Note: the PDK is modified. The flow below ran on ASAP7 with modified .lib files, in which the cells' delays, pin capacitances and power were randomly rescaled. The results are therefore not those of the original ASAP7. The other PDK files (.lef, .gds, wire RC) are unchanged.

$ cat src/rtl/gcc_track_buf.sv
// Centroid tracking buffer: captures (Xc,Yc) and signed movement deltas while the
// upstream calculator holds READY_ low, and drains them through a FWFT FIFO.
module gcc_track_buf #(
    parameter int DEPTH       = 8,
    parameter bit CHANGE_ONLY = 1'b1
) (
    input  logic       CLK,
    input  logic       RESET_,
    input  logic       READY_,
    input  logic [7:0] Xc,
    input  logic [7:0] Yc,
    input  logic       FLUSH,
    input  logic       OUT_READY,
    output logic       OUT_VALID,
    output logic [7:0] OUT_X,
    output logic [7:0] OUT_Y,
    output logic [8:0] OUT_DX,
    output logic [8:0] OUT_DY,
    output logic [4:0] COUNT,
    output logic       FULL,
    output logic       EMPTY,
    output logic [7:0] OVF_CNT,
    output logic       o_dbg_state
);

    localparam int          AW      = (DEPTH > 1) ? $clog2(DEPTH) : 1;
    localparam logic [4:0]  DEPTH_C = 5'(DEPTH);

    typedef enum logic {
        S_WAIT  = 1'b0,
        S_TRACK = 1'b1
    } state_t;

    state_t          r_state;
    state_t          w_next_state;
    logic            r_first;
    logic [7:0]      r_prev_x;
    logic [7:0]      r_prev_y;
    logic [AW-1:0]   r_wr_ptr;
    logic [AW-1:0]   r_rd_ptr;
    logic [4:0]      r_count;
    logic [7:0]      r_ovf_cnt;
    logic [33:0]     r_mem [DEPTH];

    logic            w_capture;
    logic            w_full;
    logic            w_empty;
    logic            w_pop;
    logic            w_push;
    logic            w_drop;
    logic [8:0]      w_dx;
    logic [8:0]      w_dy;
    logic [33:0]     w_head;

    // FLUSH forcing WAIT also masks any capture in the same cycle.
    always_comb begin
        w_next_state = r_state;
        case (r_state)
            S_WAIT:  if (!READY_) w_next_state = S_TRACK;
            S_TRACK: if (READY_)  w_next_state = S_WAIT;
            default: w_next_state = S_WAIT;
        endcase
        if (FLUSH) w_next_state = S_WAIT;
    end

    assign w_capture = (w_next_state == S_TRACK) &&
                       (r_first || !CHANGE_ONLY || (Xc != r_prev_x) || (Yc != r_prev_y));

    assign w_dx = r_first ? 9'd0 : ({1'b0, Xc} - {1'b0, r_prev_x});
    assign w_dy = r_first ? 9'd0 : ({1'b0, Yc} - {1'b0, r_prev_y});

    assign w_full  = (r_count == DEPTH_C);
    assign w_empty = (r_count == 5'd0);
    assign w_pop   = !FLUSH && !w_empty && OUT_READY;
    // A pop in the same cycle frees the slot, so a full FIFO still accepts the push.
    assign w_push  = w_capture && (!w_full || w_pop);
    assign w_drop  = w_capture && w_full && !w_pop;

    always_ff @(posedge CLK or negedge RESET_) begin
        if (!RESET_) begin
            r_state  <= S_WAIT;
            r_first  <= 1'b1;
            r_prev_x <= 8'd0;
            r_prev_y <= 8'd0;
        end else if (FLUSH) begin
            r_state <= S_WAIT;
            r_first <= 1'b1;
        end else begin
            r_state <= w_next_state;
            if (r_state == S_TRACK && w_next_state == S_WAIT) begin
                r_first <= 1'b1;
            end else if (w_capture) begin
                r_first <= 1'b0;
            end
            // History follows every capture, even one the FIFO has to drop.
            if (w_capture) begin
                r_prev_x <= Xc;
                r_prev_y <= Yc;
            end
        end
    end

    always_ff @(posedge CLK or negedge RESET_) begin
        if (!RESET_) begin
            r_wr_ptr  <= '0;
            r_rd_ptr  <= '0;
            r_count   <= 5'd0;
            r_ovf_cnt <= 8'd0;
        end else if (FLUSH) begin
            r_wr_ptr  <= '0;
            r_rd_ptr  <= '0;
            r_count   <= 5'd0;
            r_ovf_cnt <= 8'd0;
        end else begin
            if (w_push) r_wr_ptr <= r_wr_ptr + AW'(1);
            if (w_pop)  r_rd_ptr <= r_rd_ptr + AW'(1);
            case ({w_push, w_pop})
                2'b10:   r_count <= r_count + 5'd1;
                2'b01:   r_count <= r_count - 5'd1;
                default: r_count <= r_count;
            endcase
            if (w_drop && r_ovf_cnt != 8'hFF) r_ovf_cnt <= r_ovf_cnt + 8'd1;
        end
    end

    always_ff @(posedge CLK or negedge RESET_) begin
        if (!RESET_) begin
            for (int i = 0; i < DEPTH; i++) r_mem[i] <= '0;
        end else if (w_push) begin
            r_mem[r_wr_ptr] <= {Xc, Yc, w_dx, w_dy};
        end
    end

    assign w_head      = r_mem[r_rd_ptr];
    assign OUT_X       = w_head[33:26];
    assign OUT_Y       = w_head[25:18];
    assign OUT_DX      = w_head[17:9];
    assign OUT_DY      = w_head[8:0];
    assign OUT_VALID   = !w_empty;
    assign COUNT       = r_count;
    assign FULL        = w_full;
    assign EMPTY       = w_empty;
    assign OVF_CNT     = r_ovf_cnt;
    assign o_dbg_state = r_state;

endmodule
$ cat config.mk
export PLATFORM = asap7
export DESIGN_NAME = gcc_track_buf
export DESIGN_NICKNAME = d
export VERILOG_FILES = /design/src/rtl/gcc_track_buf.sv
export SDC_FILE = /design/constraint.sdc
export NUM_CORES = 1
export LEC_CHECK = 0
export ABC_AREA = 1
export BC_NLDM_LIB_FILES = /design/modified/asap7sc7p5t_AO_RVT_FF_nldm_211120.lib /design/modified/asap7sc7p5t_INVBUF_RVT_FF_nldm_220122.lib /design/modified/asap7sc7p5t_OA_RVT_FF_nldm_211120.lib /design/modified/asap7sc7p5t_SIMPLE_RVT_FF_nldm_211120.lib /design/modified/asap7sc7p5t_SEQ_RVT_FF_nldm_220123.lib
export BUFFER_PORTS_ARGS = -buffer_cell BUFx2_ASAP7_75t_R
export CAP_MARGIN = 20
export CORE_AREA = 1 1 34.8 21.6
export CORNER = BC
export DETAILED_ROUTE_END_ITERATION = 8
export DIE_AREA = 0 0 35.8 22.6
export GPL_ROUTABILITY_DRIVEN = 0
export GPL_TIMING_DRIVEN = 0
export MAX_ROUTING_LAYER = M5
export PLACE_DENSITY = 0.58
export SLEW_MARGIN = 5
export SYNTH_ARGS = -nofsm -noshare
export SYNTH_HDL_FRONTEND = slang
export SYNTH_SLANG_ARGS = --single-unit
$ cat constraint.sdc
# times in ps, capacitances in fF
create_clock -name CLK -period 810 [get_ports CLK]
set_input_delay 81 -clock CLK [delete_from_list [all_inputs] [get_ports CLK]]
set_output_delay 81 -clock CLK [all_outputs]
set_load 5 [all_outputs]
$ cat asap7_excerpts/config.mk
# Some lines of asap7/config.mk
# The design's config.mk overrides what is set with ?=.
export DONT_USE_CELLS          = *x1p*_ASAP7* *xp*_ASAP7*
export DONT_USE_CELLS          += SDF* ICG*
export IO_PLACER_H             ?= M4
export IO_PLACER_V             ?= M5
export PLACE_DENSITY ?= 0.60
export MIN_ROUTING_LAYER       ?= M2
export MIN_CLK_ROUTING_LAYER   ?= M4
export MAX_ROUTING_LAYER       ?= M7
$ cat asap7_excerpts/tech.lef
# Some lines of asap7/lef/asap7_tech_1x_201209.lef
LAYER M1
  TYPE ROUTING ;
  DIRECTION VERTICAL ;
  PITCH 0.036 ;
  WIDTH 0.018 ;
END M1
LAYER M2
  TYPE ROUTING ;
  DIRECTION HORIZONTAL ;
  WIDTH 0.018 ;
  PITCH 0.045 0.036 ;
END M2
LAYER M3
  TYPE ROUTING ;
  DIRECTION VERTICAL ;
  PITCH 0.036 ;
  WIDTH 0.018 ;
END M3
LAYER M4
  TYPE ROUTING ;
  DIRECTION HORIZONTAL ;
  PITCH 0.048 ;
  WIDTH 0.024 ;
END M4
LAYER M5
  TYPE ROUTING ;
  DIRECTION VERTICAL ;
  PITCH 0.048 ;
  WIDTH 0.024 ;
END M5
LAYER M6
  TYPE ROUTING ;
  DIRECTION HORIZONTAL ;
  PITCH 0.064 ;
  WIDTH 0.032 ;
END M6
LAYER M7
  TYPE ROUTING ;
  DIRECTION VERTICAL ;
  PITCH 0.064 ;
  WIDTH 0.032 ;
  TYPE ROUTING ;
  DIRECTION VERTICAL ;
END M7
# Some lines of asap7/lef/asap7sc7p5t_28_R_1x_220121a.lef
SITE asap7sc7p5t
  CLASS CORE ;
  SIZE 0.054 BY 0.270 ;
END asap7sc7p5t
$ cat asap7_excerpts/setRC.tcl
# Some lines of asap7/setRC.tcl
# kohm/um and fF/um, for estimates until the routed wires are extracted.
set_layer_rc -layer M2 -resistance 4.62311E-02 -capacitance 1.84542E-01
set_layer_rc -layer M3 -resistance 3.63251E-02 -capacitance 1.53955E-01
set_layer_rc -layer M4 -resistance 2.03083E-02 -capacitance 1.89434E-01
set_layer_rc -layer M5 -resistance 1.93005E-02 -capacitance 1.71593E-01
set_layer_rc -layer M6 -resistance 1.18619E-02 -capacitance 1.76146E-01
set_layer_rc -layer M7 -resistance 1.25311E-02 -capacitance 1.47030E-01
set_wire_rc -signal -resistance 3.23151E-02 -capacitance 1.73323E-01
set_wire_rc -clock -resistance 5.13971E-02 -capacitance 1.44549E-01
$ cat asap7_excerpts/modified/cells.lib
/* modified .lib (not the original values) */
/* An excerpt, not the whole library; the values are the modified ones that the flow read. It holds,
   for a selection of cell families, the type with the most total area after synthesis (run 1). Some
   cells of the worst setup path after layout (run 1) are included. Some of that path's arcs have
   their delay table, with only the index points near the path's slews and loads. Of an arc's
   conditions, only those that set its delay on the path are kept. Further tables are examples, with
   their first few index points only. All files have the units and conditions of the first.
   Everything else is left out. */
/* /design/modified/asap7sc7p5t_AO_RVT_FF_nldm_211120.lib (modified) */
library (asap7sc7p5t_AO_RVT_FF_nldm_211120) {
  delay_model : table_lookup;
  capacitive_load_unit (1,ff);
  leakage_power_unit : "1pW";
  time_unit : "1ps";
  voltage_unit : "1V";
  nom_voltage : 0.77;
  lu_table_template (delay_template_7x7_x1) {
    variable_1 : input_net_transition;
    variable_2 : total_output_net_capacitance;
  }
  power_lut_template (power_template_7x7_x1) {
    variable_1 : input_transition_time;
    variable_2 : total_output_net_capacitance;
  }
  cell (AO21x1_ASAP7_75t_R) {
    area : 0.08748;
    leakage_power () {
      value : 56.5904;
    }
    pin (Y) {
      direction : output;
      function : "(A1 * A2) + (B)";
      internal_power () {
        related_pin : "B";
        when : "(!A1 * !A2)";
        rise_power (power_template_7x7_x1) {
          index_1 ("5, 10, 20");
          index_2 ("0.72, 1.44, 2.88");
          values ( \
            "0.158195, 0.165637, 0.172091", \
            "0.150599, 0.156723, 0.163403", \
            "0.146152, 0.151703, 0.158758" \
          );
        }
      }
    }
    pin (A1) {
      direction : input;
      capacitance : 0.688209;
      rise_capacitance : 0.688209;
      fall_capacitance : 0.678873;
    }
    pin (A2) {
      direction : input;
      capacitance : 0.703932;
      rise_capacitance : 0.703932;
      fall_capacitance : 0.703741;
    }
    pin (B) {
      direction : input;
      capacitance : 0.704254;
      rise_capacitance : 0.695768;
      fall_capacitance : 0.704254;
    }
  }
  cell (AOI21x1_ASAP7_75t_R) {
    area : 0.11664;
    pin (Y) {
      direction : output;
      function : "(!A1 * !B) + (!A2 * !B)";
      timing () {
        related_pin : "B";
        timing_sense : negative_unate;
        timing_type : combinational;
        when : "(A1 * !A2)";
        cell_rise (delay_template_7x7_x1) {
          index_1 ("10, 20");
          index_2 ("0.72, 1.44, 2.88");
          values ( \
            "9.04459, 10.9626, 14.6989", \
            "11.4443, 13.8547, 17.8818" \
          );
        }
      }
    }
    pin (A1) {
      direction : input;
      capacitance : 1.37617;
      rise_capacitance : 1.35784;
      fall_capacitance : 1.37617;
    }
    pin (A2) {
      direction : input;
      capacitance : 1.20964;
      rise_capacitance : 1.20861;
      fall_capacitance : 1.20964;
    }
    pin (B) {
      direction : input;
      capacitance : 1.3782;
      rise_capacitance : 1.3782;
      fall_capacitance : 1.37543;
    }
  }
}
/* /design/modified/asap7sc7p5t_INVBUF_RVT_FF_nldm_220122.lib (modified) */
library (asap7sc7p5t_INVBUF_RVT_FF_nldm_211120) {
  lu_table_template (delay_template_7x7_x1) {
    variable_1 : input_net_transition;
    variable_2 : total_output_net_capacitance;
  }
  cell (BUFx2_ASAP7_75t_R) {
    area : 0.0729;
    leakage_power () {
      value : 61.7548;
    }
    pin (Y) {
      direction : output;
      function : "A";
      timing () {
        related_pin : "A";
        timing_sense : positive_unate;
        timing_type : combinational;
        cell_rise (delay_template_7x7_x1) {
          index_1 ("5, 10, 20, 40");
          index_2 ("2.88, 5.76, 11.52");
          values ( \
            "11.2079, 14.2427, 19.9851", \
            "12.3446, 15.3813, 21.1226", \
            "14.3561, 17.3851, 23.1257", \
            "17.1562, 20.1951, 25.9904" \
          );
        }
        cell_fall (delay_template_7x7_x1) {
          index_1 ("20, 40, 80");
          index_2 ("5.76, 11.52, 23.04");
          values ( \
            "17.8845, 22.9888, 32.9538", \
            "21.5942, 26.7656, 36.7433", \
            "26.7095, 32.024, 41.9752" \
          );
        }
      }
    }
    pin (A) {
      direction : input;
      capacitance : 0.669369;
      rise_capacitance : 0.669369;
      fall_capacitance : 0.668979;
    }
  }
  cell (INVx1_ASAP7_75t_R) {
    area : 0.04374;
    leakage_power () {
      value : 16.3081;
    }
    pin (Y) {
      direction : output;
      function : "!A";
      timing () {
        related_pin : "A";
        timing_sense : negative_unate;
        timing_type : combinational;
        cell_fall (delay_template_7x7_x1) {
          index_1 ("20, 40, 80");
          index_2 ("5.76, 11.52");
          values ( \
            "20.1867, 32.7136", \
            "25.8874, 38.8616", \
            "33.8456, 50.3832" \
          );
        }
      }
    }
    pin (A) {
      direction : input;
      capacitance : 0.55381;
      rise_capacitance : 0.553779;
      fall_capacitance : 0.55381;
    }
  }
}
/* /design/modified/asap7sc7p5t_OA_RVT_FF_nldm_211120.lib (modified) */
library (asap7sc7p5t_OA_RVT_FF_nldm_211120) {
  lu_table_template (delay_template_7x7_x1) {
    variable_1 : input_net_transition;
    variable_2 : total_output_net_capacitance;
  }
  power_lut_template (power_template_7x7_x1) {
    variable_1 : input_transition_time;
    variable_2 : total_output_net_capacitance;
  }
  cell (OA211x2_ASAP7_75t_R) {
    area : 0.11664;
    pin (Y) {
      direction : output;
      function : "(A1 * B * C) + (A2 * B * C)";
      timing () {
        related_pin : "A2";
        timing_sense : positive_unate;
        timing_type : combinational;
        cell_fall (delay_template_7x7_x1) {
          index_1 ("10, 20, 40, 80");
          index_2 ("1.44, 2.88, 5.76");
          values ( \
            "23.7931, 26.607, 31.2043", \
            "26.8829, 29.6971, 34.2439", \
            "32.5773, 35.3686, 39.939", \
            "41.0783, 44.0406, 48.839" \
          );
        }
      }
    }
    pin (A1) {
      direction : input;
      capacitance : 0.443756;
      rise_capacitance : 0.440044;
      fall_capacitance : 0.443756;
    }
    pin (A2) {
      direction : input;
      capacitance : 0.467744;
      rise_capacitance : 0.467455;
      fall_capacitance : 0.467744;
    }
    pin (B) {
      direction : input;
      capacitance : 0.358354;
      rise_capacitance : 0.358354;
      fall_capacitance : 0.352839;
    }
    pin (C) {
      direction : input;
      capacitance : 0.366754;
      rise_capacitance : 0.366754;
      fall_capacitance : 0.360096;
    }
  }
  cell (OA21x2_ASAP7_75t_R) {
    area : 0.10206;
    leakage_power () {
      value : 63.9322;
    }
    pin (Y) {
      direction : output;
      function : "(A1 * B) + (A2 * B)";
      internal_power () {
        related_pin : "B";
        when : "(!A1 * A2)";
        rise_power (power_template_7x7_x1) {
          index_1 ("5, 10");
          index_2 ("1.44, 2.88, 5.76");
          values ( \
            "0.19899, 0.208199, 0.218461", \
            "0.193583, 0.202181, 0.212988" \
          );
        }
      }
    }
    pin (A1) {
      direction : input;
      capacitance : 0.507053;
      rise_capacitance : 0.500298;
      fall_capacitance : 0.507053;
    }
    pin (A2) {
      direction : input;
      capacitance : 0.531762;
      rise_capacitance : 0.531762;
      fall_capacitance : 0.531705;
    }
    pin (B) {
      direction : input;
      capacitance : 0.521783;
      rise_capacitance : 0.521783;
      fall_capacitance : 0.515987;
    }
  }
}
/* /design/modified/asap7sc7p5t_SIMPLE_RVT_FF_nldm_211120.lib (modified) */
library (asap7sc7p5t_SIMPLE_RVT_FF_nldm_250407) {
  lu_table_template (delay_template_7x7) {
    variable_1 : input_net_transition;
    variable_2 : total_output_net_capacitance;
  }
  cell (AND2x2_ASAP7_75t_R) {
    area : 0.08748;
    cell_leakage_power : 44.7809;
    leakage_power () {
      value : 44.7809;
    }
    pin (Y) {
      direction : output;
      function : "(A * B)";
      timing () {
        related_pin : "A";
        timing_sense : positive_unate;
        timing_type : combinational;
        cell_rise (delay_template_7x7) {
          index_1 ("5, 10, 20");
          index_2 ("1.44, 2.88, 5.76");
          values ( \
            "19.4975, 22.8361, 28.5951", \
            "20.7989, 24.1343, 29.8858", \
            "23.1215, 26.4746, 32.2431" \
          );
        }
      }
    }
    pin (A) {
      direction : input;
      capacitance : 0.469387;
      rise_capacitance : 0.469387;
      fall_capacitance : 0.460016;
    }
    pin (B) {
      direction : input;
      capacitance : 0.478919;
      rise_capacitance : 0.478195;
      fall_capacitance : 0.478919;
    }
  }
  cell (FAx1_ASAP7_75t_R) {
    area : 0.20412;
    cell_leakage_power : 87.258;
    leakage_power () {
      value : 87.258;
    }
    pin (CON) {
      direction : output;
      function : "(!A * !B) + (!A * !CI) + (!B * !CI)";
      timing () {
        related_pin : "A";
        timing_sense : negative_unate;
        timing_type : combinational;
        cell_rise (delay_template_7x7) {
          index_1 ("5, 10, 20");
          index_2 ("0.72, 1.44, 2.88");
          values ( \
            "13.7652, 17.4695, 24.7966", \
            "15.0924, 18.8091, 26.1581", \
            "17.5202, 21.2368, 28.6042" \
          );
        }
      }
    }
    pin (SN) {
      direction : output;
      function : "(A * B * !CI) + (A * !B * CI) + (!A * B * CI) + (!A * !B * !CI)";
    }
    pin (A) {
      direction : input;
      capacitance : 2.14544;
      rise_capacitance : 2.14544;
      fall_capacitance : 2.14347;
    }
    pin (B) {
      direction : input;
      capacitance : 2.35408;
      rise_capacitance : 2.35065;
      fall_capacitance : 2.35408;
    }
    pin (CI) {
      direction : input;
      capacitance : 1.73385;
      rise_capacitance : 1.73149;
      fall_capacitance : 1.73385;
    }
  }
  cell (NAND2x1_ASAP7_75t_R) {
    area : 0.08748;
    cell_leakage_power : 43.8137;
    leakage_power () {
      value : 43.8137;
    }
    pin (Y) {
      direction : output;
      function : "(!A) + (!B)";
      timing () {
        related_pin : "A";
        timing_sense : negative_unate;
        timing_type : combinational;
        cell_rise (delay_template_7x7) {
          index_1 ("5, 10");
          index_2 ("0.72, 1.44");
          values ( \
            "9.07328, 11.4159", \
            "10.991, 13.3476" \
          );
        }
      }
    }
    pin (A) {
      direction : input;
      capacitance : 0.938713;
      rise_capacitance : 0.938713;
      fall_capacitance : 0.90942;
    }
    pin (B) {
      direction : input;
      capacitance : 0.940078;
      rise_capacitance : 0.938678;
      fall_capacitance : 0.940078;
    }
  }
  cell (NOR2x1_ASAP7_75t_R) {
    area : 0.08748;
    cell_leakage_power : 31.6523;
    leakage_power () {
      value : 31.6523;
    }
    pin (Y) {
      direction : output;
      function : "(!A * !B)";
      timing () {
        related_pin : "B";
        timing_sense : negative_unate;
        timing_type : combinational;
        cell_rise (delay_template_7x7) {
          index_1 ("10, 20, 40");
          index_2 ("5.76, 11.52");
          values ( \
            "18.0108, 30.8552", \
            "20.7598, 33.6295", \
            "26.1784, 39.2508" \
          );
        }
      }
    }
    pin (A) {
      direction : input;
      capacitance : 1.05676;
      rise_capacitance : 1.02117;
      fall_capacitance : 1.05676;
    }
    pin (B) {
      direction : input;
      capacitance : 1.07106;
      rise_capacitance : 1.07106;
      fall_capacitance : 1.06916;
    }
  }
  cell (OR4x1_ASAP7_75t_R) {
    area : 0.10206;
    cell_leakage_power : 51.2176;
    leakage_power () {
      value : 51.2176;
    }
    pin (Y) {
      direction : output;
      function : "(A) + (B) + (C) + (D)";
      timing () {
        related_pin : "A";
        timing_sense : positive_unate;
        timing_type : combinational;
        cell_rise (delay_template_7x7) {
          index_1 ("5, 10");
          index_2 ("0.72, 1.44");
          values ( \
            "9.46495, 11.4192", \
            "10.8173, 12.7739" \
          );
        }
      }
    }
    pin (A) {
      direction : input;
      capacitance : 0.709484;
      rise_capacitance : 0.709484;
      fall_capacitance : 0.70781;
    }
    pin (B) {
      direction : input;
      capacitance : 0.662737;
      rise_capacitance : 0.650316;
      fall_capacitance : 0.662737;
    }
    pin (C) {
      direction : input;
      capacitance : 0.661321;
      rise_capacitance : 0.647639;
      fall_capacitance : 0.661321;
    }
    pin (D) {
      direction : input;
      capacitance : 0.680878;
      rise_capacitance : 0.666004;
      fall_capacitance : 0.680878;
    }
  }
  cell (TIEHIx1_ASAP7_75t_R) {
    area : 0.04374;
    cell_leakage_power : 0.371884;
    leakage_power () {
      value : 0.371884;
    }
    pin (H) {
      direction : output;
      function : "1";
    }
  }
  cell (XNOR2x2_ASAP7_75t_R) {
    area : 0.16038;
    cell_leakage_power : 120.405;
    leakage_power () {
      value : 120.405;
    }
    pin (Y) {
      direction : output;
      function : "(A * B) + (!A * !B)";
      timing () {
        related_pin : "A";
        timing_sense : non_unate;
        timing_type : combinational;
        cell_rise (delay_template_7x7) {
          index_1 ("5, 10, 20");
          index_2 ("1.44, 2.88");
          values ( \
            "24.8824, 27.6032", \
            "26.2688, 28.9962", \
            "28.6955, 31.4194" \
          );
        }
      }
    }
    pin (A) {
      direction : input;
      capacitance : 1.04977;
      rise_capacitance : 1.04356;
      fall_capacitance : 1.04977;
    }
    pin (B) {
      direction : input;
      capacitance : 0.98391;
      rise_capacitance : 0.98391;
      fall_capacitance : 0.89067;
    }
  }
}
/* /design/modified/asap7sc7p5t_SEQ_RVT_FF_nldm_220123.lib (modified) */
library (asap7sc7p5t_SEQ_RVT_FF_nldm_220123) {
  lu_table_template (delay_template_7x7) {
    variable_1 : input_net_transition;
    variable_2 : total_output_net_capacitance;
  }
  power_lut_template (passive_power_template_7x1) {
    variable_1 : input_transition_time;
  }
  cell (DFFASRHQNx1_ASAP7_75t_R) {
    area : 0.37908;
    leakage_power () {
      value : 93.4288;
    }
    pin (QN) {
      direction : output;
      function : "IQN";
      timing () {
        related_pin : "CLK";
        timing_sense : non_unate;
        timing_type : rising_edge;
        cell_rise (delay_template_7x7) {
          index_1 ("10, 20, 40");
          index_2 ("0.72, 1.44");
          values ( \
            "40.382, 44.1011", \
            "43.2251, 46.9447", \
            "47.3627, 51.0677" \
          );
        }
      }
    }
    pin (CLK) {
      direction : input;
      capacitance : 0.447805;
      rise_capacitance : 0.447805;
      fall_capacitance : 0.447633;
      internal_power () {
        when : "(!D * !RESETN * !SETN * !QN)";
        rise_power (passive_power_template_7x1) {
          index_1 ("5, 10");
          values ( \
            "0.30105, 0.296694" \
          );
        }
      }
    }
    pin (D) {
      direction : input;
      capacitance : 0.554852;
      rise_capacitance : 0.554852;
      fall_capacitance : 0.552255;
    }
    pin (RESETN) {
      direction : input;
      capacitance : 0.714589;
      rise_capacitance : 0.714589;
      fall_capacitance : 0.71227;
    }
    pin (SETN) {
      direction : input;
      capacitance : 1.03637;
      rise_capacitance : 1.03428;
      fall_capacitance : 1.03637;
    }
    ff (IQN,IQNN) {
      clear : "!SETN";
      clocked_on : "CLK";
      next_state : "!D";
      preset : "!RESETN";
    }
  }
}
(results with the modified .lib)
=== Word-level counts from Yosys, hierarchy flattened ===
Index checks and enable logic that the tools add are counted.
Widths: inputs -> output; s select.

* Input port bits: 21
* Register bits after elaboration: 309

* Magnitude comparators: 3
* $add $sub $neg: 7
* Bitwise operators: 4
* Equality and inequality tests: 6
* Reduce and logical (&&, ||, !) cells: 23
* Mux-type cells: 22

{| class="wikitable"
|+ Operators with widths
! cell !! count
|-
| $bwmux 272 || 1
|-
| $bmux 34 s3 || 1
|-
| $demux 34 s3 || 1
|-
| $mux 34 || 3
|-
| $mux 9 || 2
|-
| $sub 8x8->9 || 2
|-
| $mux 8 || 2
|-
| $ne 8x8->1 || 2
|-
| $mux 3 || 4
|-
| $pmux 5 s2 || 1
|-
| $logic_and 1x1->1 || 9
|-
| $add 8x1->8 const B || 1
|-
| $ge 4x4->1 const B || 2
|-
| $ne 8x8->1 const B || 1
|-
| $not 3->4 || 2
|-
| $add 3x1->3 const B || 2
|-
| $mux 1 || 6
|-
| $reduce_bool 2->1 || 3
|-
| $reduce_bool 3->1 || 2
|-
| $add 5x1->5 const B || 1
|-
| $eq 5x4->1 const B || 1
|-
| $logic_not 5->1 || 1
|-
| $mux 5 || 1
|-
| $sub 5x1->5 const B || 1
|-
| other kinds (7) || 13
|}

=== Longest topological paths before layout ===
Gate-level depths: netlist (run 1).

* Depth in word-level cells: 9
* Gate-level depth with buffers: 16
* Gate-level depth less buffers: 16

=== Worst setup path after synthesis (run 1) ===
OpenSTA, ideal clock, no wires.

* Path type: register to register
* Start point: reg r_count[0], in the netlist COUNT[0]
* End point: reg r_count[3], in the netlist COUNT[3]
* Setup slack: 464.3 ps
* Buffers on the path: 0
* Data arrival time: 328.9 ps
* Setup time: 16.8 ps
* Cell stages (with the launch flop): 13
* Path through: DFFASRHQNx1 > INVx1 > OR4x1 > NOR2x1 > INVx1 > NAND2x1 > NOR2x1 > OAI21x1 > FAx1 > FAx1 > XOR2x2 > XOR2x2 > OAI22x1

* Cells in the longest elaborated chain, start to end: 9
* Elaborated cells between the ends (all ways): 15
* Those cells by class: 2 x add/sub; 3 x eq/ne; 2 x mux; 8 x reduce/logical

{| class="wikitable"
|+ RTL lines
! what !! RTL line !! text
|-
| from (decl) || 41 || <nowiki>logic [4:0] r_count;</nowiki>
|-
| from (signal assigned) || 118 || <nowiki>2'b10: r_count <= r_count + 5'd1;</nowiki>
|-
| from (signal assigned) || 119 || <nowiki>2'b01: r_count <= r_count - 5'd1;</nowiki>
|-
| from (signal assigned) || 120 || <nowiki>default: r_count <= r_count;</nowiki>
|-
| $logic_not 5->1 * || 73 || <nowiki>assign w_empty = (r_count == 5'd0);</nowiki>
|-
| net EMPTY || 21 || <nowiki>output logic EMPTY,</nowiki>
|-
| $logic_not 1->1 * || -- ||
|-
| net OUT_VALID || 14 || <nowiki>output logic OUT_VALID,</nowiki>
|-
| $logic_and 1x1->1 * (2 in a row) || 74 || <nowiki>assign w_pop = !FLUSH && !w_empty && OUT_READY;</nowiki>
|-
| $logic_or 1x1->1 || 76 || <nowiki>assign w_push = w_capture && (!w_full || w_pop);</nowiki>
|-
| $logic_and 1x1->1 || 76 ||
|-
| $eq 2x1->1 / $eq 2x2->1 (equally long branches) || 117 || <nowiki>case ({w_push, w_pop})</nowiki>
|-
| $pmux 5 s2 || 117 ||
|-
| $mux 5 || 109 || <nowiki>end else if (FLUSH) begin</nowiki>
|}

The timed path passes the listed nets; every way through them passes the cells marked *.
A chain may end at the register's enable or synchronous reset.

=== Final worst setup path (run 1) ===
* Start point: reg r_rd_ptr[0]
* End point: out OUT_DY[4]

* Cells in the longest elaborated chain, start to end: 4

{| class="wikitable"
|+ RTL lines
! what !! RTL line !! text
|-
| from (decl) || 40 || <nowiki>logic [AW-1:0] r_rd_ptr;</nowiki>
|-
| from (signal assigned) || 116 || <nowiki>if (w_pop) r_rd_ptr <= r_rd_ptr + AW'(1);</nowiki>
|-
| $not 3->4 (not written as such) || 134 || <nowiki>assign w_head = r_mem[r_rd_ptr];</nowiki>
|-
| $bmux 34 s3 || 134 ||
|-
| $mux 34 (not written as such) (2 in a row) || 134 ||
|-
| to (decl) || 18 || <nowiki>output logic [8:0] OUT_DY,</nowiki>
|}

Every way passes these cells. The select of a mux whose other input is x is not followed.

=== Cells and area after synthesis (run 1), for the excerpt's cell types ===
{| class="wikitable"
|+ Instances and area
! cell type !! count !! total area (sq um)
|-
| DFFASRHQNx1 || 309 || 117.136
|-
| OA21x2 || 304 || 31.026
|-
| AO21x1 || 236 || 20.645
|-
| NAND2x1 || 208 || 18.196
|-
| NOR2x1 || 167 || 14.609
|-
| BUFx2 || 77 || 5.613
|-
| AOI21x1 || 46 || 5.365
|-
| OA211x2 || 33 || 3.849
|-
| INVx1 || 86 || 3.762
|-
| FAx1 || 8 || 1.633
|-
| AND2x2 || 11 || 0.962
|-
| XNOR2x2 || 5 || 0.802
|-
| OR4x1 || 2 || 0.204
|-
| TIEHIx1 || 1 || 0.044
|-
| types not in the excerpt (22) || 120 || 14.493
|-
| all cells || 1613 || 238.339
|}

=== Worst setup path after layout (run 1), arc by arc ===
Loads are pin plus wire capacitance. Wire resistance can move a delay away from a plain table lookup.

* Path type: register to output
* Clock arrival at the launching flip-flop: 49.7 ps

{| class="wikitable"
|+ Arcs
! cell type !! arc !! edges !! wire delay to the input (ps) !! input slew (ps) !! load capacitance (fF) !! arc delay (ps)
|-
| DFFASRHQNx1 || CLK -> QN || rise -> rise || 0.0 || 11.9 || 0.72 || 40.9
|-
| BUFx2 || A -> Y || rise -> rise || 0.0 || 13.7 || 7.74 || 16.7
|-
| INVx1 || A -> Y || rise -> fall || 2.9 || 22.6 || 7.32 || 24.0
|-
| NOR2x1 || B -> Y || fall -> rise || 0.6 || 39.0 || 6.47 || 27.0
|-
| INVx1 || A -> Y || rise -> fall || 0.2 || 40.8 || 8.38 || 29.9
|-
| BUFx2 || A -> Y || fall -> fall || 4.4 || 50.8 || 11.37 || 26.9
|-
| BUFx2 || A -> Y || fall -> fall || 2.5 || 26.6 || 14.52 || 23.8
|-
| OA211x2 || A2 -> Y || fall -> fall || 6.4 || 37.4 || 2.72 || 34.0
|-
| AOI21x1 || B -> Y || fall -> rise || 0.9 || 15.3 || 0.73 || 10.3
|-
| BUFx2 || A -> Y || rise -> rise || 0.1 || 13.2 || 5.17 || 15.1
|}

* Data arrival time: 316.8 ps
* Data required time: 729.0 ps
* Setup slack: 412.2 ps

(results with the modified .lib)
==> results of run 1 <==
power groups by stage:
stage	sequential, mW	combinational (mW)	clock (mW)
finish	0.757	1.14	0.458
global route	0.764	1.19	0.477
CTS	0.757	1.15	0.461
detailed placement	0.766	1.14	0
global placement	0.774	1.14	0
floorplan	0.754	0.907	0
kinds of logic after synthesis:
group                      Yosys count
AOI/OAI and AO/OA                  651
buffers and inverters              209
and+or+nand+nor                    425
adders and majority gates            8
xor gates and xnor gates            10
other                                1
DFF                                309
cells in the final DEF, fill, tap and decap left out, types with 2 or more instances in the layout:
cell	netlist	routed
DFFASRHQNx1	309	309
TIEHIx1	1	309
OA21x2	304	304
AO21x1	236	236
NAND2x1	208	208
NOR2x1	167	167
BUFx2	77	145
INVx1	86	87
AOI21x1	46	46
BUFx3	34	34
OA211x2	33	33
NAND2x2	15	15
BUFx16f	0	15
OAI21x1	13	13
AND2x2	11	11
AND3x1	9	9
FAx1	8	8
NOR3x1	7	7
AO221x1	6	6
BUFx4f	5	6
XNOR2x2	5	5
INVx4	1	5
XOR2x2	5	5
OA22x2	4	4
INVx2	3	3
NOR2x2	3	3
OAI22x1	3	3
BUFx8	0	3
BUFx5	0	3
OR4x1	2	2
INVx3	1	2
AOI211x1	2	2
AO22x1	2	2
BUFx6f	2	2
final timing paths:
check                               to  slack, ps  cells after the start
max                          OUT_DY[4]        412                      9
max reg2reg                 r_mem[204]        486                     11
min reg2reg                  r_mem[56]         41                      1
min in group CLK           o_dbg_state         35                      2
min                         r_mem[211]         32                      1
max in group asynchronous      r_first        559                      4
layer usage:
| metal | routed length (um) | vias up |
|---|---|---|
| M1 | - | 5835 |
| M2 | 2920 | 10350 |
| M3 | 3000 | 1371 |
| M4 | 919 | 108 |
| M5 | 102 | 0 |
| M6 | 0 | 0 |
| M7 | 0 | - |
cell usage after synthesis (6+ instances only):
library cell / count
NOR2x1: 167
AND3x1: 9
OA21x2: 304
AO21x1: 236
OAI21x1: 13
NAND2x2: 15
AOI21x1: 46
NOR3x1: 7
AND2x2: 11
INVx1: 86
BUFx3: 34
BUFx2: 77
AO221x1: 6
FAx1: 8
NAND2x1: 208
OA211x2: 33
DFFASRHQNx1: 309
flip-flops by register name, indices dropped and copies added, names as in the netlist:
register and flops:
r_mem 272, OVF_CNT 8, r_prev_x 8, r_prev_y 8
COUNT 5, r_rd_ptr 3, r_wr_ptr 3, o_dbg_state 1
r_first 1
final cells by class:
cell class / count / share of cell area, %
flip-flops and latches: 309 / 43.5
plain buffers: 118 / 3.51
clock inverters: 8 / 0.465
repair buffers: 72 / 2.24
tie cells: 309 / 5.02
inverters: 91 / 1.52
multi-input cells: 1094 / 39.9
well taps: 191 / 2.07
clock buffers: 18 / 1.75
critical path, delay by kind of cell (launching register included):
| family | cells | cell delay [ps] |
|---|---|---|
| AOI/OAI and AO/OA | 2 | 44 |
| DFF | 1 | 41 |
| and+or+nand+nor | 1 | 27 |
| buffers and inverters | 6 | 136 |
per-stage QoR:
step	cell area (um^2)	instances	hold WS (ps)	power [mW]	utilization [%]
6_report	269	2210	31.9	2.36	38.9
5_1_grt	269	2210	31.1	2.43	38.9
4_1_cts	269	2210	30.0	2.36	38.9
2_1_floorplan	252	1921	38.7	1.66	-
3_3_place_gp	262	2181	40.4	1.91	37.9
3_5_place_dp	263	2184	41.3	1.91	38.0
==> impl_metrics.env, run 1 <==
export IMPL_run_status="completed"
export IMPL_crit_chain="BUFx2 -> INVx1 -> NOR2x1 -> INVx1 -> BUFx2 -> BUFx2 -> OA211x2 -> AOI21x1 -> BUFx2"
export IMPL_synthTopCellsByArea="DFFASRHQNx1 (49%), OA21x2 (13%), AO21x1 (8.7%), NAND2x1 (7.6%), NOR2x1 (6.1%)"
export IMPL_use_m3_pct=18.1
export IMPL_grt_total_usage_pct=13.3
export IMPL_relSlewSlack_pct=25.5
export IMPL_busiest_layer="M2"
export IMPL_die_area_um2=809
export IMPL_rsz0062_at_grt="no"
export IMPL_dp_hpwl_um=4960
export IMPL_cts_inserted_buffers=15
export IMPL_yosysUniqueCellTypes=36
export IMPL_portBuffers=69
export IMPL_seqPwrFrac_pct=32.1
export IMPL_yosys_most_used_dff="DFFASRHQNx1"
export IMPL_synth_simple_area_share_pct=16.4
export IMPL_grt_max_degree=101
export IMPL_avgSynthCellArea_um2=0.148
export IMPL_h_tree_depth=1
export IMPL_combinationalPowerShare_pct=48.5
export IMPL_vias=17664
export IMPL_drv_slew=0
export IMPL_holdCritPathClass="input pin to asynchronous set/reset pin"
export IMPL_powerDensity_nw_per_um2=8750
export IMPL_timing_final_crit_period_ps=398
export IMPL_setup_tns_ps=0
export IMPL_clk_insertion_delay_late_ps=52
export IMPL_drc=0
export IMPL_postRouteAntennaNets=0
export IMPL_ff_latch_area_um2=117
export IMPL_routed_wirelength_um=6950
export IMPL_ctsHoldBuffers=0
export IMPL_worst_slack_ps=412
export IMPL_crit_path_start_kind="flop"
export IMPL_synth_yosys_seq_area_share_pct=49.1
export IMPL_synthCells=1613
export IMPL_crit_fanout=10
export IMPL_multi_input_area_um2=108
export IMPL_wl_per_cell_um=3.14
export IMPL_drtPass1Iterations=4
export IMPL_cts_buffer_depth=3
export IMPL_critical_path_most_common_cell="BUFx2"
export IMPL_cp_end_kind="output port"
export IMPL_die_height_um=22.6
export IMPL_switching_share_pct=35.6
export IMPL_max_freq_mhz=2510
export IMPL_tightest_slew_ps=238
export IMPL_root_buffer="BUFx8"
export IMPL_cts_tree="done"
export IMPL_worst_path_largest_cell_delay_ps=41
export IMPL_synth_xor_area_share_pct=0.673
export IMPL_synth_comb_area_leader="compound AO/OA/AOI/OAI gates"
export IMPL_leakagePower_nw=86.2
export IMPL_boundaryPins=72
export IMPL_initial_core_util_pct=34.4
export IMPL_grt_pass1_vias=15057
export IMPL_cts_resized=0
export IMPL_dieWidth_um=35.8
export IMPL_period_share_pct=49.1
export IMPL_yosys_area_top_type_share_pct=49.1
export IMPL_ys_seq_elements=309
export IMPL_cp_slowest_cell="DFFASRHQNx1"
export IMPL_cts_reportedPaths_clkPinSlew_ps=12
export IMPL_fillers=3344
export IMPL_core_um2=693
export IMPL_r2r_start="r_prev_y[6]"
export IMPL_use_m2_pct=27.7
export IMPL_synth_area_um2=238
export IMPL_internal_power_mw=1.52
export IMPL_synth_async_reset_ratio_pct=100
export IMPL_ir_drop_uv=2450
export IMPL_grt_pass1_wl_um=9930
export IMPL_layout_nets=2039
export IMPL_switchingPower_mw=0.840
export IMPL_via_per_inst=7.99
export IMPL_cp_required_ps=729
export IMPL_synth_compound_area_share_pct=27.4
export IMPL_startpoint="r_rd_ptr[0]"
export IMPL_clock_sinks=309
export IMPL_hold_violations=0
export IMPL_finalSetupViolCount=0
export IMPL_area_growth_pct=13.0
export IMPL_synth_area_leader_cell="DFFASRHQNx1"
export IMPL_arrival_ps=317
export IMPL_overflow=0
export IMPL_p_clk_share_pct=19.4
export IMPL_m4_usage_pct=3.60
export IMPL_post_cts_setup_buffers=0
export IMPL_ys_warn_count=1
export IMPL_fin_skew_ps=7.24
export IMPL_worstSetupPathType="flop to output port"
export IMPL_maxCapViolations=0
export IMPL_yosys_area_share_adder_pct=0.685
export IMPL_first_iter_violations=493
export IMPL_rows=76
export IMPL_place_ws_ps=452
export IMPL_diodes=0
export IMPL_drive_gt1_share_pct=29.9
(Power assumes the default switching activity.)
==> inputs of run 2 (changes only) <==
--- a/config.mk
+++ b/config.mk
@@ -16,7 +16,7 @@
 export GPL_ROUTABILITY_DRIVEN = 0
 export GPL_TIMING_DRIVEN = 0
 export MAX_ROUTING_LAYER = M5
-export PLACE_DENSITY = 0.58
+export PLACE_DENSITY = 0.6
 export SLEW_MARGIN = 5
 export SYNTH_ARGS = -nofsm -noshare
 export SYNTH_HDL_FRONTEND = slang
==> constraint.sdc (replaced) <==
# times in ps, capacitances in fF
create_clock -name CLK -period 365 [get_ports CLK]
set_input_delay 36.5 -clock CLK [delete_from_list [all_inputs] [get_ports CLK]]
set_output_delay 36.5 -clock CLK [all_outputs]
set_load 5 [all_outputs]
(results with the modified .lib)
==> impl_metrics.env, run 2 (same netlist as run 1, synthesis figures left out) <==
export IMPL_run_status="completed"
export IMPL_leakagePower_nw=86.5
export IMPL_die_area_um2=809
export IMPL_cts_inserted_buffers=15
export IMPL_hold_violations=0
export IMPL_cp_required_ps=329
export IMPL_dieWidth_um=35.8
export IMPL_core_um2=693
export IMPL_grt_pass1_wl_um=9700
export IMPL_first_iter_violations=437
export IMPL_routed_wirelength_um=6800
export IMPL_largest_register_ffs=272
export IMPL_ir_drop_uv=5250
export IMPL_boundaryPins=72
export IMPL_worstSetupPathType="flop to output port"
export IMPL_clk_insertion_delay_late_ps=52
export IMPL_rows=76
export IMPL_powerDensity_nw_per_um2=19400
export IMPL_dp_hpwl_um=4830
export IMPL_timing_final_crit_period_ps=346
export IMPL_area_growth_pct=13.4
export IMPL_dpl_cell_area_um2=263
export IMPL_relSlewSlack_pct=16.2
export IMPL_cts_reportedPaths_clkPinSlew_ps=12
export IMPL_drtPass1Iterations=4
export IMPL_fin_skew_ps=8.04
export IMPL_ff2ff_path_depth=11
export IMPL_h_tree_depth=1
export IMPL_diodes=0
export IMPL_stdcell_area_um2=270
export IMPL_overflow=0
export IMPL_max_freq_mhz=2890
export IMPL_r2r_slack_ps=39
export IMPL_place_ws_ps=45.9
export IMPL_tightest_slew_ps=268
export IMPL_cts_tree="done"
export IMPL_die_height_um=22.6
export IMPL_grt_max_degree=105
export IMPL_wl_per_cell_um=3.07
export IMPL_grt_total_usage_pct=12.9
export IMPL_regMostFlops="r_mem"
export IMPL_drc=0
export IMPL_rsz0062_at_grt="no"
export IMPL_r2r_start="r_prev_y[6]"
export IMPL_arrival_ps=309
export IMPL_maxCapViolations=0
export IMPL_layout_nets=2048
export IMPL_grt_pass1_vias=14990
export IMPL_period_share_pct=94.7
export IMPL_worst_slack_ps=19.4
export IMPL_initial_core_util_pct=34.4
export IMPL_portBuffers=69
export IMPL_final_cell_mix="DFFASRHQNx1 (309), TIEHIx1 (309), OA21x2 (304)"
export IMPL_crit_fanout=10
export IMPL_drv_slew=0
export IMPL_r2r_end="r_mem[264]"
export IMPL_clock_sinks=309
export IMPL_postRouteAntennaNets=0
export IMPL_drive_gt1_share_pct=30.2
export IMPL_crit_path_start_kind="flop"
export IMPL_cts_buffer_depth=3
export IMPL_vias=17806
export IMPL_finalSetupViolCount=0
export IMPL_cp_end_kind="output port"
export IMPL_holdCritPathClass="input pin to asynchronous set/reset pin"
export IMPL_via_per_inst=8.03
export IMPL_root_buffer="BUFx8"
run 2: worst max-delay path by stage:
stage	end	from	slack [ps]
after floorplan	COUNT[3]	COUNT[0]	19
after global placement	r_first	RESET_	-83
after detailed placement	r_mem[210]	r_prev_y[7]	46
after CTS	OUT_X[2]	r_rd_ptr[0]	16
after global routing	OUT_X[2]	r_rd_ptr[0]	10
final	OUT_X[2]	r_rd_ptr[0]	19
run 2: stage by stage:
stage	total power [mW]	util [%]	cells	TNS, ps	hold WS (ps)
2_1_floorplan	3.69	-	1921	0	9.42
3_3_place_gp	4.22	37.9	2181	-83.4	40.1
3_5_place_dp	4.23	38.0	2184	0	38.7
4_1_cts	5.24	39.0	2217	0	4.52
5_1_grt	5.38	39.0	2217	0	3.24
6_report	5.24	39.0	2217	0	5.78
run 2: what timing repair did:
action / CTS / global route
setup buffers: 0 / 0
gates resized for setup: 0 / 1
hold buffers: 9 / 0
endpoints found under the hold margin: 46 / 0
endpoints found under the setup margin: 0 / 2
run 2: power by group:
| group | leakage (nW) | switching [mW] | internal, mW |
|---|---|---|---|
| registers | 18.8 | 0.226 | 1.45 |
| logic | 64.1 | 1.19 | 1.35 |
| clock network | 3.68 | 0.448 | 0.576 |
run 2: cell type report:
| class | count | area (um^2) |
|---|---|---|
| fill | 3312 | 422 |
| sequential | 309 | 117 |
| multi-input combinational | 1094 | 108 |
| tie | 309 | 13.5 |
| buffer | 118 | 9.46 |
| timing repair buffer | 81 | 6.69 |
| tap | 191 | 5.57 |
| clock buffer | 19 | 4.84 |
| inverter | 91 | 4.11 |
| clock inverter | 5 | 1.28 |
run 2: layer usage:
layer / track usage, % / wire (um) / up-vias
M7: - / 0 / -
M6: - / 0 / 0
M5: 0.787 / 84 / 0
M4: 3.36 / 956 / 96
M3: 18.0 / 2970 / 1361
M2: 26.7 / 2790 / 10497
M1: - / - / 5852
run 2: worst max-delay path: stages (launching register included):
cell and delay, ps:
DFFASRHQNx1 41, BUFx2 17, INVx1 25, NOR2x1 30
INVx2 20, BUFx2 25, BUFx2 24, OA211x2 31
AOI21x1 10, BUFx2 16
==> inputs of run 3 (changes only) <==
--- a/config.mk
+++ b/config.mk
@@ -16,7 +16,7 @@
 export GPL_ROUTABILITY_DRIVEN = 0
 export GPL_TIMING_DRIVEN = 0
 export MAX_ROUTING_LAYER = M5
-export PLACE_DENSITY = 0.6
+export RECOVER_POWER = 50
 export SLEW_MARGIN = 5
 export SYNTH_ARGS = -nofsm -noshare
 export SYNTH_HDL_FRONTEND = slang
(results with the modified .lib)
==> impl_metrics.env, run 3 (same netlist as run 1, synthesis figures left out) <==
export IMPL_die_height_um=22.6
export IMPL_layout_nets=2048
export IMPL_crit_path_start_kind="flop"
export IMPL_dp_hpwl_um=4830
export IMPL_largest_register_ffs=272
export IMPL_dp_cells=2184
export IMPL_holdCritPathClass="input pin to flop"
export IMPL_dieWidth_um=35.8
export IMPL_rsz0062_at_grt="no"
export IMPL_initial_core_util_pct=34.4
export IMPL_cp_required_ps=329
export IMPL_boundaryPins=72
export IMPL_fin_hold_ws_ps=7.01
export IMPL_grt_pass1_wl_um=9700
export IMPL_worst_path_buf_inv=6
export IMPL_portBuffers=69
export IMPL_cts_reportedPaths_clkPinSlew_ps=16
export IMPL_startpoint="r_rd_ptr[0]"
export IMPL_grt_total_usage_pct=12.9
export IMPL_grt_pass1_vias=14990
export IMPL_tightest_slew_ps=313
export IMPL_root_buffer="BUFx8"
export IMPL_finalSetupViolCount=0
export IMPL_path_delay_family="buffers and inverters"
export IMPL_drtPass1Iterations=4
export IMPL_overflow=0
export IMPL_final_cell_mix="DFFASRHQNx1 (309), TIEHIx1 (309), OA21x2 (304)"
export IMPL_routed_wirelength_um=6790
export IMPL_vias=17717
export IMPL_totalPowerFinal_mw=5.23
export IMPL_core_um2=693
export IMPL_cts_tree="done"
export IMPL_period_share_pct=93.6
export IMPL_drc=0
export IMPL_clock_sinks=309
export IMPL_hold_violations=0
export IMPL_place_ws_ps=45.9
export IMPL_diodes=0
export IMPL_fin_skew_ps=7.26
export IMPL_regMostFlops="r_mem"
export IMPL_first_iter_violations=442
export IMPL_rows=76
export IMPL_relSlewSlack_pct=2.31
export IMPL_cts_inserted_buffers=15
export IMPL_crit_fanout=10
export IMPL_die_area_um2=809
export IMPL_cp_end_kind="output port"
export IMPL_powerDensity_nw_per_um2=19400
export IMPL_hp_start="Yc[3]"
export IMPL_critical_path_most_common_cell="BUFx2"
export IMPL_arrival_ps=305
export IMPL_drive_gt1_share_pct=30.2
export IMPL_timing_final_crit_period_ps=342
export IMPL_via_per_inst=7.99
export IMPL_area_growth_pct=13.1
export IMPL_clk_insertion_delay_late_ps=52
export IMPL_max_freq_mhz=2930
export IMPL_worstSetupPathType="flop to output port"
export IMPL_worst_path_largest_cell_delay_ps=41
export IMPL_wl_per_cell_um=3.06
export IMPL_ir_drop_uv=5250
export IMPL_postRouteAntennaNets=0
export IMPL_run_status="completed"
export IMPL_maxCapViolations=0
export IMPL_drv_slew=0
export IMPL_crit_chain="BUFx2 -> INVx1 -> NOR2x1 -> INVx2 -> BUFx2 -> BUFx2 -> OA211x2 -> AOI21x1 -> BUFx2"
export IMPL_r2r_start="r_prev_y[6]"
export IMPL_cp_slowest_cell="DFFASRHQNx1"
export IMPL_h_tree_depth=1
export IMPL_leakagePower_nw=86.1
export IMPL_postLayoutCoreUtil_pct=38.9
export IMPL_worst_slack_ps=23.2
export IMPL_cts_buffer_depth=3
export IMPL_fin_cells=2217
export IMPL_grt_max_degree=105
-- run 3: changes by cell type in the layout (fill, tap and decap cells not counted) --
cell	before	now
BUFx4	0	1
NAND2x2	15	14
BUFx2	154	156
BUFx5	2	1
NAND2x1	208	209
BUFx16f	15	13
-- run 3: final timing paths --
path	end	slack [ps]	cells past startpoint
min in group asynchronous	r_mem[244]	17	4
max in group asynchronous	r_first	81	6
setup / recovery	OUT_X[2]	23	9
setup reg to reg	r_mem[210]	36	11
hold reg to reg	r_mem[65]	41	1
hold / removal	r_mem[191]	7	3
-- run 3: stage by stage --
| step | setup TNS (ps) | area, um^2 |
|---|---|---|
| after floorplan | 0 | 252 |
| after global placement | -83.4 | 262 |
| after detailed placement | 0 | 263 |
| after CTS | 0 | 270 |
| after global routing | 0 | 270 |
| final | 0 | 270 |
-- run 3: worst min-delay path: stages --
cell and delay (ps):
BUFx2 8, BUFx3 12, AO21x1 17
-- run 3: per-layer routing --
metal	track usage, %	vias up	wire [um]
M7	-	-	0
M4	3.36	88	964
M2	26.7	10443	2790
M3	18.0	1334	2960
M6	-	0	0
M1	-	5852	-
M5	0.787	0	83
-- run 3: area by class of cell --
cell class	instances	area [um^2]
Timing Repair Buffer	81	6.18
Clock buffer	19	4.84
Buffer	118	9.46
Tie cell	309	13.5
Inverter	91	4.11
Clock inverter	5	1.28
Sequential cell	309	117
Fill cell	3313	423
Tap cell	191	5.57
Multi-Input combinational cell	1094	108
-- run 3: repair_timing --
action                                  4_1_cts  5_1_grt
gates resized for setup                       0        1
setup buffers                                 0        0
endpoints found under the setup margin        0        2
hold buffers                                  9        0
hold endpoints to repair                     46        0
-- run 3: report_power, final --
part           switching (mW)  leakage [nW]  internal (mW)
sequential              0.225          18.8           1.46
combinational            1.19          63.6           1.34
clock                   0.447          3.68          0.576
